### src/rtl/ram_pkg.sv
// Shared RAM geometry for ram_fifo_ctrl and its ram_4096 storage.
//   RAM_WIDTH : data word width
//   ADDR_SIZE : RAM address width (depth = 2**ADDR_SIZE)
//   DEPTH     : RAM depth in words
//   PTR_W     : FIFO pointer width (one extra wrap bit)
package ram_pkg;
    localparam int unsigned RAM_WIDTH = 64;
    localparam int unsigned ADDR_SIZE = 12;
    localparam int unsigned DEPTH     = 1 << ADDR_SIZE;
    localparam int unsigned PTR_W     = ADDR_SIZE + 1;
    localparam int unsigned AF_THRESH = 4032;
endpackage

### src/rtl/ram_fifo_ctrl_if.sv
// Push/pop stream bundle of ram_fifo_ctrl.
//   wr_valid/wr_ready/wr_data : producer -> FIFO push stream
//   rd_valid/rd_ready/rd_data : FIFO -> consumer pop stream
// slave modport is the FIFO side, master the producer/consumer side.
interface ram_fifo_ctrl_if #(
    parameter int unsigned WIDTH = ram_pkg::RAM_WIDTH
) ();
    logic             wr_valid;
    logic             wr_ready;
    logic [WIDTH-1:0] wr_data;
    logic             rd_valid;
    logic             rd_ready;
    logic [WIDTH-1:0] rd_data;

    modport slave (
        input  wr_valid, wr_data, rd_ready,
        output wr_ready, rd_valid, rd_data
    );

    modport master (
        output wr_valid, wr_data, rd_ready,
        input  wr_ready, rd_valid, rd_data
    );
endinterface

### src/rtl/ram_fifo_obuf.sv
// Two-entry output buffer holding prefetched RAM words.
//   clk, rst_n    : clock, async active-low reset
//   clear         : synchronous drop of all entries
//   capture       : write capture_data into the buffer this edge
//   rd_valid/rd_ready/rd_data : pop stream (rd_data = head)
//   count         : entries held, used as prefetch credit
module ram_fifo_obuf #(
    parameter int unsigned WIDTH = ram_pkg::RAM_WIDTH
) (
    input  logic             clk,
    input  logic             rst_n,
    input  logic             clear,
    input  logic             capture,
    input  logic [WIDTH-1:0] capture_data,
    input  logic             rd_ready,
    output logic             rd_valid,
    output logic [WIDTH-1:0] rd_data,
    output logic [1:0]       count
);
    logic [WIDTH-1:0] head;
    logic [WIDTH-1:0] tail;
    logic [1:0]       cnt;
    logic             pop;

    assign rd_valid = (cnt != 2'd0);
    assign rd_data  = head;
    assign count    = cnt;
    assign pop      = rd_valid && rd_ready && !clear;

    // head is only overwritten when a newer word moves in, so it keeps
    // the last popped value while the buffer is empty.
    always_ff @(posedge clk or negedge rst_n) begin
        if (!rst_n) begin
            head <= '0;
            tail <= '0;
            cnt  <= '0;
        end else if (clear) begin
            cnt <= '0;
        end else begin
            if (pop && cnt == 2'd2)
                head <= tail;
            if (capture) begin
                if (cnt == 2'd0 || (cnt == 2'd1 && pop))
                    head <= capture_data;
                else
                    tail <= capture_data;
            end
            cnt <= cnt + 2'(capture) - 2'(pop);
        end
    end
endmodule

### src/rtl/ram_fifo_ctrl.sv
// FIFO controller using ram_4096 (1-cycle read latency) as storage,
// with a 2-entry prefetch buffer in front of the consumer.
//   clk, rst_n  : clock, async active-low reset
//   flush       : synchronous clear of all contents
//   fifo        : push/pop streams (slave side)
//   level       : words held in RAM + in flight + buffer
//   almost_full : level >= AF_THRESH
//   ram_*       : ram_4096 write/read strobes, addresses and data
module ram_fifo_ctrl #(
    parameter int unsigned RAM_WIDTH = ram_pkg::RAM_WIDTH,
    parameter int unsigned ADDR_SIZE = ram_pkg::ADDR_SIZE,
    parameter int unsigned AF_THRESH = ram_pkg::AF_THRESH
) (
    input  logic                 clk,
    input  logic                 rst_n,
    input  logic                 flush,
    ram_fifo_ctrl_if.slave       fifo,
    output logic [ADDR_SIZE:0]   level,
    output logic                 almost_full,
    output logic [RAM_WIDTH-1:0] ram_data_in,
    output logic [ADDR_SIZE-1:0] ram_wr_address,
    output logic [ADDR_SIZE-1:0] ram_rd_address,
    output logic                 ram_write,
    output logic                 ram_read,
    input  logic [RAM_WIDTH-1:0] ram_data_out
);
    localparam int unsigned DEPTH = 1 << ADDR_SIZE;

    logic [ADDR_SIZE:0] wr_ptr;
    logic [ADDR_SIZE:0] rd_ptr;
    logic [ADDR_SIZE:0] ram_cnt;
    logic               inflight;
    logic [1:0]         buf_cnt;
    logic               wr_ready;
    logic               push;
    logic               pop;

    assign ram_cnt  = wr_ptr - rd_ptr;
    assign wr_ready = (ram_cnt != (ADDR_SIZE+1)'(DEPTH)) && !flush;
    assign push     = fifo.wr_valid && wr_ready;
    assign pop      = fifo.rd_valid && fifo.rd_ready && !flush;

    assign fifo.wr_ready  = wr_ready;
    assign ram_write      = push;
    assign ram_wr_address = wr_ptr[ADDR_SIZE-1:0];
    assign ram_data_in    = fifo.wr_data;

    // Credit counts both buffered words and the one still in the RAM
    // pipeline, so the buffer can never overflow.
    assign ram_read = (ram_cnt != '0) &&
                      (({1'b0, buf_cnt} + {2'b00, inflight}) < 3'd2) &&
                      !flush;
    assign ram_rd_address = rd_ptr[ADDR_SIZE-1:0];

    assign almost_full = (level >= (ADDR_SIZE+1)'(AF_THRESH));

    always_ff @(posedge clk or negedge rst_n) begin
        if (!rst_n) begin
            wr_ptr   <= '0;
            rd_ptr   <= '0;
            inflight <= 1'b0;
            level    <= '0;
        end else if (flush) begin
            wr_ptr   <= '0;
            rd_ptr   <= '0;
            inflight <= 1'b0;
            level    <= '0;
        end else begin
            wr_ptr   <= wr_ptr + (ADDR_SIZE+1)'(push);
            rd_ptr   <= rd_ptr + (ADDR_SIZE+1)'(ram_read);
            inflight <= ram_read;
            level    <= level + (ADDR_SIZE+1)'(push) - (ADDR_SIZE+1)'(pop);
        end
    end

    // flush drives the buffer's clear, which also discards an in-flight return.
    ram_fifo_obuf #(
        .WIDTH(RAM_WIDTH)
    ) u_obuf (
        .clk          (clk),
        .rst_n        (rst_n),
        .clear        (flush),
        .capture      (inflight),
        .capture_data (ram_data_out),
        .rd_ready     (fifo.rd_ready),
        .rd_valid     (fifo.rd_valid),
        .rd_data      (fifo.rd_data),
        .count        (buf_cnt)
    );
endmodule

### src/flat_wrapper.sv
// flat-port wrapper written by rule: the top's interface ports become plain ports
module ram_fifo_ctrl_flat 
#(
    parameter int unsigned RAM_WIDTH = ram_pkg::RAM_WIDTH,
    parameter int unsigned ADDR_SIZE = ram_pkg::ADDR_SIZE,
    parameter int unsigned AF_THRESH = ram_pkg::AF_THRESH
)
  (clk, rst_n, flush, level, almost_full, ram_data_in, ram_wr_address, ram_rd_address, ram_write, ram_read, ram_data_out, fifo_wr_valid, fifo_wr_data, fifo_rd_ready, fifo_wr_ready, fifo_rd_valid, fifo_rd_data);
  ram_fifo_ctrl_if #(.WIDTH((64))) fifo_i ();
  input  logic clk;
  input  logic rst_n;
  input  logic flush;
  output logic [ADDR_SIZE:0] level;
  output logic almost_full;
  output logic [RAM_WIDTH-1:0] ram_data_in;
  output logic [ADDR_SIZE-1:0] ram_wr_address;
  output logic [ADDR_SIZE-1:0] ram_rd_address;
  output logic ram_write;
  output logic ram_read;
  input  logic [RAM_WIDTH-1:0] ram_data_out;
  input wire logic [$bits(fifo_i.wr_valid)-1:0] fifo_wr_valid;
  input wire logic [$bits(fifo_i.wr_data)-1:0] fifo_wr_data;
  input wire logic [$bits(fifo_i.rd_ready)-1:0] fifo_rd_ready;
  output wire logic [$bits(fifo_i.wr_ready)-1:0] fifo_wr_ready;
  output wire logic [$bits(fifo_i.rd_valid)-1:0] fifo_rd_valid;
  output wire logic [$bits(fifo_i.rd_data)-1:0] fifo_rd_data;
  assign fifo_i.wr_valid = fifo_wr_valid;
  assign fifo_i.wr_data = fifo_wr_data;
  assign fifo_i.rd_ready = fifo_rd_ready;
  assign fifo_wr_ready = fifo_i.wr_ready;
  assign fifo_rd_valid = fifo_i.rd_valid;
  assign fifo_rd_data = fifo_i.rd_data;
  ram_fifo_ctrl #(.RAM_WIDTH(RAM_WIDTH), .ADDR_SIZE(ADDR_SIZE), .AF_THRESH(AF_THRESH)) u_core (.clk(clk), .rst_n(rst_n), .flush(flush), .fifo(fifo_i), .level(level), .almost_full(almost_full), .ram_data_in(ram_data_in), .ram_wr_address(ram_wr_address), .ram_rd_address(ram_rd_address), .ram_write(ram_write), .ram_read(ram_read), .ram_data_out(ram_data_out));
endmodule
### config.mk
export PLATFORM = ihp-sg13g2
export DESIGN_NAME = ram_fifo_ctrl_flat
export DESIGN_NICKNAME = d
export VERILOG_FILES = /design/src/rtl/ram_pkg.sv /design/src/rtl/ram_fifo_ctrl_if.sv /design/src/rtl/ram_fifo_obuf.sv /design/src/rtl/ram_fifo_ctrl.sv /design/src/flat_wrapper.sv
export SDC_FILE = /design/constraint.sdc
export NUM_CORES = 1
export LEC_CHECK = 0
export BUFFER_PORTS_ARGS = -buffer_cell sg13g2_buf_2
export CAP_MARGIN = 20
export CORE_MARGIN = 20
export CORE_UTILIZATION = 57
export DETAILED_ROUTE_END_ITERATION = 12
export HOLD_SLACK_MARGIN = 0.06
export PLACE_DENSITY = 0.88
export REMOVE_ABC_BUFFERS = 1
export SLEW_MARGIN = 15
export SYNTH_ARGS = -nofsm -noshare
export SYNTH_HDL_FRONTEND = slang
export SYNTH_SLANG_ARGS = --single-unit
### constraint.sdc
create_clock -name clk -period 5.1 [get_ports clk]
set_input_delay 0.51 -clock clk [delete_from_list [all_inputs] [get_ports clk]]
set_output_delay 0.51 -clock clk [all_outputs]
set_load 0.03 [all_outputs]
==> out/summary.txt, run 1 <==
status -> finished with violations
violated checks -> max-fanout violations
# clock sinks -> 170
die height -> 209.1 µm
CP startpoint kind -> register
max-fanout violation count -> 1
setup TNS -> 0 ns
vias per inst -> 6.367
Metal3 WL -> 17.19 mm
Slew HR -> 87.51%
top cells by area, synth -> dfrbpq_1 (51%), mux2_1 (11%), nor2_1 (10%)
CP max FO -> 8
Placed Area -> 17,120 µm²
Max Cap Viol -> 0
layout cell share with drive strength beyond 1 -> 21.88%
DRC viols -> 0
initial antenna violation count -> 0
Worst VDD drop -> 0.002334 V
cell-internal power -> 3.950 mW
Seq cells post-synth -> 170
commonest register cell after synthesis -> dfrbpq_1
Sequential Power Share -> 51.1%
Die W -> 209.1 µm
Port-buffer cells -> 174
Yosys top cell area share -> 51.11%
wl on Metal2 -> 17.54 mm
final hold slack -> 0.2941 ns
Metal4 WL post-DR -> 947 µm
# setup viols final -> 0
power density over cell area -> 284.1 nW/µm²
first-iteration detailed-routing DRC count -> 357
clock share of power -> 25.9%
fin cells -> 1,129
Comb power frac -> 23.0%
Worst Max-Slew Pin Slew -> 0.3131 ns
cell with the most instances after synthesis -> nor2_1
sequential area share after synthesis -> 51.11%
CTS Root Cell -> buf_8
worst path required time -> 4.59 ns
FMAX -> 0.3693 GHz
synth cell count leaders -> nor2_1 (235), dfrbpq_1 (170), buf_1 (125)
final max-slew violation count -> 0
clock latency on the worst-skew pair -> 0.38 ns
vias in the first global route -> 7,500
DPL Wire Length -> 28.41 mm
Routed WL -> 36.97 mm
vias -> 7,188
drt pass-1 iters -> 4
fraction of the cycle the final worst path needs -> 53.09%
Hold Crit Class -> register to register
Avg Cell Area, Syn -> 16.94 µm²
Layout area overhead -> 14.61%
GRT Overall Usage -> 11.00%
Cells after Synth -> 962
CTS resizes -> 0
Remaining Overflow, GRT -> 0
IO Count -> 303
NetSw -> 1.354 mW
minimum clock period -> 2.708 ns
Switching Fraction -> 25.52%
Hold Buf Count CTS -> 0
H-tree Lvls -> 5
Post-Route Skew -> 0.01829 ns
Initial Util -> 58.15%
leakage -> 731.0 nW
WL/cell -> 32.75 µm
TritonCTS clock tree -> built
row count -> 44
total CTS buffers -> 49
Placed Cells -> 1,070
CP Class -> register to output port
final instance area -> 18,670 µm²
Synth area leader -> dfrbpq_1
clock-pin slew on the worst setup and hold paths -> 0.03 ns
largest net degree at the start of global routing -> 17
postcts setup bufs -> 0
clk buf depth -> 3
RD Place Congestion -> 0.5986
Routed Antenna Nets -> 0
n_taps -> 0
crit end category -> output port
antenna diode count -> 0
core area -> 28,020 µm²
final hold violation count -> 0
Ys Warns -> 1
Worst Path Arrival -> 2.20 ns
Synth cell types -> 42
unrepaired setup endpoints after global routing -> no
DIE AREA -> 43,710 µm²
first-pass GRT wire length -> 55.20 mm
Final nets -> 1,254
Synth Cell Area -> 16,290 µm²
[through the flow]
stage / total power [mW] / worst slack (ns) / util (%)
final: 5.304 / 2.392 / 66.64
after global routing: 5.520 / 2.219 / 66.64
after global placement: 3.884 / 2.876 / 61.08
after floorplan: 3.489 / 1.661 / -
after CTS: 5.324 / 2.405 / 66.64
after detailed placement: 3.928 / 2.813 / 61.08
[area by class of cell]
class | instances | area [µm²]
clock buffers | 49 | 1504
clock inverters | 10 | 54.43
fillers | 1269 | 9348
inverters | 27 | 177.8
multi-input cells | 613 | 6407
flip-flops and latches | 170 | 8328
repair buffers | 260 | 2203
[routing by layer]
layer   up-vias  GRT usage (%)  share of wire (%)
Metal1     3581              -                  -
Metal2     3359          24.77                 47
Metal3      209          18.26                 47
Metal4       39        0.06045                2.6
Metal5        -          1.410                3.5
[registers in the layout, indices dropped and copies added, names as in the netlist]
name and cells:
u_core.u_obuf.tail 64, u_core.u_obuf.rd_data 64, u_core.rd_ptr 13, u_core.inflight 1
u_core.wr_ptr 13, u_core.u_obuf.count 2, u_core.level 13
[power by group through the flow]
stage               clock, mW  sequential (mW)  combinational [mW]
finish                   1.37             2.71                1.22
global route             1.44             2.75                1.32
CTS                      1.38             2.71                1.23
detailed placement          0             2.72                1.21
global placement            0             2.70                1.18
floorplan                   0             2.92               0.571
[critical path, cell delays in order (launching register included)]
cell	delay [ns]
dfrbpq_1	0.22
buf_1	0.17
inv_1	0.11
a221oi_1	0.22
nor4_1	0.11
nor3_1	0.18
nor3_2	0.09
nor4_2	0.16
a21o_2	0.24
inv_16	0.05
buf_1	0.15
buf_2	0.15
[path summary, 6_finish.rpt]
path,startpoint,to,slack [ns],cells after the start
max,u_core.wr_ptr[1],ram_write,2.39,11
min,u_core.u_obuf.tail[42],u_core.u_obuf.rd_data[42],0.29,2
max reg2reg,u_core.wr_ptr[1],u_core.rd_ptr[4],2.75,12
min reg2reg,u_core.u_obuf.tail[42],u_core.u_obuf.rd_data[42],0.29,2
max in group asynchronous,rst_n,u_core.u_obuf.rd_data[57],3.42,7
min in group asynchronous,rst_n,u_core.rd_ptr[3],0.36,1
[cell usage in the layout, fill, tap and decap left out, types with 17 or more instances in the layout]
cell / count
buf_1: 86
buf_2: 174
buf_8: 33
dfrbpq_1: 170
inv_1: 35
mux2_1: 97
nand2_1: 18
nor2_1: 235
nor2b_1: 27
nor3_1: 74
o21ai_1: 17
[cell families (layout without fill, tap and decap cells)]
group                  Yosys count  count (layout)  share of synthesized area [%]
buffers and inverters          179             346                          9.566
multiplexers                   107             107                          12.03
flip-flops                     170             170                          51.11
AO/OA/AOI/OAI                   42              42                          2.650
AND/OR/NAND/NOR                453             453                          23.66
XOR/XNOR                        11              11                         0.9800
No activity file was read; power rests on OpenSTA's default activity.
==> run 2, diff against run 1 <==
CORE_UTILIZATION = 53   (was 57)
PLACE_DENSITY = 0.83   (was 0.88)
clock period = 2.7 ns   (was 5.1 ns; I/O delays follow)
==> out/summary.txt, run 2 (synthesis results as in run 1) <==
wl on Metal2 -> 17.02 mm
crit end category -> output port
leakage -> 833.9 nW
slowest cell delay on critical path -> 0.24 ns
clock latency on the worst-skew pair -> 0.37 ns
Worst Max-Slew Pin Slew -> 0.5569 ns
Routed WL -> 36.46 mm
CP startpoint kind -> register
final hold slack -> 0.09150 ns
drt pass-1 iters -> 5
worst path required time -> 2.43 ns
final core utilization -> 63.00%
final max-slew violation count -> 0
critical-path cell with the highest stage delay -> a21o_2
clock-pin slew on the worst setup and hold paths -> 0.03 ns
TritonCTS clock tree -> built
CTS Root Cell -> buf_8
CP most frequent cell -> buf_1
FMAX -> 0.4005 GHz
crit path cell chain -> buf_1 -> nor2b_1 -> nor3_1 -> nand4_1 -> a22oi_1 -> nand3b_1 -> xnor2_1 -> a21o_2 -> inv_16 -> buf_1 -> buf_2
Hold Crit Class -> input pin to register
Metal3 WL -> 17.58 mm
Post-Route Skew -> 0.007615 ns
RD Place Congestion -> 0.5420
Max Cap Viol -> 0
power density over cell area -> 534.3 nW/µm²
top sig layer -> Metal5
DRC viols -> 0
status -> finished with violations
fraction of the cycle the final worst path needs -> 92.48%
commonest cells after routing, fill and taps aside -> nor2_1 (235), buf_2 (178), dfrbpq_1 (170)
largest net degree at the start of global routing -> 17
worst r2r src -> u_core.rd_ptr[7]
n_taps -> 0
Worst VDD drop -> 0.005441 V
vias in the first global route -> 7,419
Layout area overhead -> 14.92%
hold_sp -> ram_data_out[22]
Slew HR -> 77.79%
# clock sinks -> 170
DPL Wire Length -> 28.57 mm
FF-to-FF setup slack -> 0.48 ns
die height -> 215.3 µm
Hold EP -> u_core.u_obuf.rd_data[22]
vias per inst -> 6.228
DIE AREA -> 46,370 µm²
Metal4 WL post-DR -> 635 µm
violated checks -> max-fanout violations
first-pass GRT wire length -> 54.09 mm
CP Class -> register to output port
Final nets -> 1,260
WL/cell -> 32.12 µm
Hold Buf Count CTS -> 0
Hold Crit Depth -> 3
clk buf depth -> 3
cells on worst reg2reg path -> 12
CP max FO -> 8
IO Count -> 303
layout cell share with drive strength beyond 1 -> 22.11%
CTS resizes -> 0
minimum clock period -> 2.497 ns
Routed Antenna Nets -> 0
total CTS buffers -> 49
# setup viols final -> 0
Initial Util -> 54.82%
first-iteration detailed-routing DRC count -> 401
vias -> 7,069
Remaining Overflow, GRT -> 0
max-fanout violation count -> 1
Worst Path Arrival -> 2.23 ns
postcts setup bufs -> 0
final hold violation count -> 0
antenna diode count -> 0
unrepaired setup endpoints after global routing -> no
Die W -> 215.3 µm
GRT Overall Usage -> 10.37%
row count -> 45
H-tree Lvls -> 5
r2r endpoint -> u_core.level[10]
Port-buffer cells -> 174
initial antenna violation count -> 0
most common cell after layout, fill and taps aside -> nor2_1
core area -> 29,720 µm²
-- run 2: cell count changes in the layout (fill, tap and decap cells not counted), sizes merged --
cell  delta
buf      +6
-- run 2: through the flow --
stage / setup TNS [ns] / cells / worst slack [ns] / cell area, µm² / power, mW
final: 0 / 1135 / 0.2030 / 18720 / 10.01
after global routing: 0 / 1135 / 0.01036 / 18720 / 10.42
after CTS: 0 / 1134 / 0.1632 / 18720 / 10.04
after detailed placement: 0 / 1075 / 0.4533 / 17160 / 7.430
after global placement: 0 / 1075 / 0.5407 / 17160 / 7.358
after floorplan: -63.10 / 810 / -0.4995 / 14910 / 6.590
-- run 2: how the worst max path moves through the flow --
| stage | start | endpoint | slack [ns] | depth (start not counted) |
|---|---|---|---|---|
| after global routing | u_core.rd_ptr[7] | ram_write | 0.01 | 11 |
| after CTS | u_core.rd_ptr[7] | ram_read | 0.16 | 10 |
| after floorplan | fifo_rd_ready | u_core.u_obuf.tail[0] | -0.50 | 3 |
| after global placement | u_core.rd_ptr[7] | u_core.level[1] | 0.54 | 12 |
| final | u_core.rd_ptr[7] | ram_write | 0.20 | 11 |
| after detailed placement | u_core.rd_ptr[7] | u_core.rd_ptr[3] | 0.45 | 12 |
-- run 2: per-layer routing --
metal,global-route usage (%),up-vias
Metal5,1.288,-
Metal4,0.1059,36
Metal3,17.69,161
Metal2,22.72,3274
Metal1,-,3598
-- run 2: final cells by class --
class	instances	area, µm²
repair buffers	266	2253
inverters	27	177.8
clock inverters	10	54.43
multi-input cells	613	6407
flip-flops and latches	170	8328
fillers	1414	11000
clock buffers	49	1504
-- run 2: report_power, final --
group          internal (mW)  switching (mW)
sequential              4.74           0.357
clock                   1.77           0.825
combinational          0.964            1.35
-- run 2: worst max-delay path, delay by kind of cell, from the launching register on --
family	cells	cell delay (ns)
AOI/OAI and AO/OA	2	0.38
DFF	1	0.18
and+or+nand+nor	4	0.65
xor gates and xnor gates	1	0.12
buffers and inverters	4	0.53
==> run 3, diff against run 2 <==
ABC_AREA = 1   (was not set)
==> out/summary.txt, run 3 <==
status -> finished with violations
violated checks -> max-fanout violations, negative setup slack
first-iteration detailed-routing DRC count -> 291
minimum clock period -> 2.837 ns
GRT Overall Usage -> 10.58%
Seq cells post-synth -> 170
layout cell share with drive strength beyond 1 -> 22.58%
final hold violation count -> 0
area of the multi-input gates -> 5962 µm²
Worst Path Arrival -> 2.57 ns
total CTS buffers -> 49
drt pass-1 iters -> 4
Post-Route Skew -> 0.007724 ns
Switching Fraction -> 27.83%
cell with the most instances after synthesis -> dfrbpq_1
clk buf depth -> 3
initial antenna violation count -> 0
largest net degree at the start of global routing -> 17
fin cells -> 1,293
Worst Max-Slew Pin Slew -> 0.5404 ns
vias per inst -> 5.882
antenna diode count -> 0
Hold Buf Count CTS -> 0
Avg Cell Area, Syn -> 15.38 µm²
Worst VDD drop -> 0.007060 V
Layout area overhead -> 20.89%
power density over cell area -> 540.5 nW/µm²
Metal3 WL -> 17.32 mm
clock-pin slew on the worst setup and hold paths -> 0.03 ns
CP startpoint kind -> register
most common cell after layout, fill and taps aside -> buf_2
Synth Cell Area -> 16,000 µm²
WL/cell -> 29.95 µm
unrepaired setup endpoints after global routing -> yes
cell-internal power -> 7.543 mW
crit end category -> output port
Cells after Synth -> 1,040
clock share of power -> 24.9%
Metal4 WL post-DR -> 1.097 mm
# setup viols final -> 3
Hold Crit Class -> input pin to register
NetSw -> 2.909 mW
final hold slack -> 0.08752 ns
H-tree Lvls -> 5
CTS Root Cell -> buf_8
top cells by area, synth -> dfrbpq_1 (52%), mux2_1 (7.3%), buf_1 (6.2%)
Reg area -> 8344 µm²
PnR worst setup slack -> -0.1366 ns
fraction of the cycle the final worst path needs -> 105.1%
Synth cell types -> 28
commonest register cell after synthesis -> dfrbpq_1
Final nets -> 1,418
Yosys top cell area share -> 52.05%
leakage -> 786.1 nW
setup TNS -> -0.1730 ns
IO Count -> 303
Placed Cells -> 1,161
FMAX -> 0.3525 GHz
final max-slew violation count -> 0
Filler cells -> 1,380
max-fanout violation count -> 1
vias -> 7,606
Die W -> 213.7 µm
n_taps -> 0
clock latency on the worst-skew pair -> 0.37 ns
synth cell count leaders -> dfrbpq_1 (170), buf_1 (136), inv_1 (122)
Comb power frac -> 28.5%
core area -> 29,470 µm²
CP max FO -> 4
Initial Util -> 54.28%
Max Cap Viol -> 0
Remaining Overflow, GRT -> 0
Sequential Power Share -> 46.6%
CP Class -> register to output port
DRC viols -> 0
commonest cells after routing, fill and taps aside -> buf_2 (176), dfrbpq_1 (161), buf_1 (154)
RD Place Congestion -> 0.5778
Routed Antenna Nets -> 0
# clock sinks -> 170
sequential area share after synthesis -> 52.05%
Ys Warns -> 1
Slew HR -> 78.45%
vias in the first global route -> 7,494
worst path required time -> 2.43 ns
DIE AREA -> 45,690 µm²
Routed WL -> 38.73 mm
TritonCTS clock tree -> built
first-pass GRT wire length -> 54.27 mm
wl on Metal2 -> 18.90 mm
die height -> 213.7 µm
row count -> 45
Port-buffer cells -> 174
DPL Wire Length -> 28.52 mm
Synth area leader -> dfrbpq_1
-- run 3: cell types whose count changed after synthesis, sizes merged, moves of 8 or more --
| cell | delta |
|---|---|
| nor3 | -43 |
| nand2 | +119 |
| nand4 | -12 |
| xnor2 | +8 |
| nor2b | -20 |
| o21ai | +68 |
| nor4 | -9 |
| nor2 | -113 |
| nand2b | -8 |
| a21oi | +69 |
| mux2 | -43 |
| inv | +101 |
| buf | -14 |
-- run 3: worst max-delay path, cell delays in order, from the launching register on --
cell      delay, ns
dfrbpq_2       0.22
buf_1          0.10
buf_1          0.08
buf_1          0.07
buf_1          0.07
buf_1          0.07
buf_1          0.06
buf_1          0.06
buf_1          0.07
buf_1          0.07
buf_1          0.08
buf_1          0.08
buf_1          0.06
buf_1          0.08
buf_1          0.08
buf_1          0.07
buf_1          0.06
buf_1          0.07
buf_1          0.06
buf_1          0.06
buf_1          0.08
buf_1          0.08
buf_1          0.06
buf_1          0.07
buf_1          0.08
buf_1          0.07
buf_2          0.08
buf_8          0.08
-- run 3: power by group through the flow --
stage	logic, mW	clock network [mW]	registers [mW]
2_1_floorplan	1.73	0	5.21
3_3_place_gp	2.74	0	4.87
3_5_place_dp	2.81	0	4.89
4_1_cts	2.83	2.62	4.87
5_1_grt	3.27	2.74	4.93
6_report	2.98	2.60	4.87
-- run 3: path summary, 6_finish.rpt --
| path | startpoint | to | slack [ns] | depth (start not counted) |
|---|---|---|---|---|
| worst max-delay path | u_core.rd_ptr[0] | ram_rd_address[0] | -0.14 | 27 |
| worst min-delay path | ram_data_out[58] | u_core.u_obuf.tail[58] | 0.09 | 3 |
| worst max register to register | u_core.rd_ptr[1] | u_core.wr_ptr[11] | -0.02 | 28 |
| worst min register to register | u_core.u_obuf.tail[25] | u_core.u_obuf.tail[25] | 0.29 | 2 |
| max in group asynchronous | rst_n | u_core.u_obuf.rd_data[23] | 1.72 | 4 |
| min in group asynchronous | rst_n | u_core.u_obuf.tail[48] | 0.16 | 1 |
-- run 3: cell type report --
cell class	count	area share, %
clock inverter	10	0.2814
clock buffer	49	7.777
inverter	128	3.696
sequential	170	43.14
multi-input combinational	604	30.83
timing repair buffer	332	14.28
-- run 3: kinds of logic (layout without fill, tap and decap cells) --
| family | after synthesis | count (layout) | share of synthesized area [%] |
|---|---|---|---|
| XOR/XNOR | 24 | 24 | 2.177 |
| flip-flops | 170 | 170 | 52.05 |
| buffers and inverters | 266 | 519 | 10.85 |
| AND/OR/NAND/NOR | 342 | 342 | 17.71 |
| multiplexers | 64 | 64 | 7.258 |
| AO/OA/AOI/OAI | 174 | 174 | 9.944 |
-- run 3: timing repair --
action                     4_1_cts  5_1_grt
hold endpoints to repair         0        0
setup endpoints to repair        0        7
setup buffers                    0       73
gates resized for setup          0       19
-- run 3: stage by stage --
stage	worst slack (ns)	total power [mW]	cell area, µm²	util [%]
finish	-0.1366	10.45	19340	65.62
detailed placement	0.1443	7.692	17190	58.32
CTS	0.1427	10.32	18750	63.61
global route	-0.2739	10.94	19340	65.62
global placement	0.2881	7.608	17190	58.32
floorplan	-1.371	6.936	14970	-
-- run 3: per-layer routing --
layer / share of wire, % / up-vias / track usage (%)
Metal1: - / 3885 / -
Metal2: 49 / 3481 / 23.35
Metal3: 45 / 206 / 17.80
Metal4: 2.8 / 34 / 0.04883
Metal5: 3.6 / - / 1.506
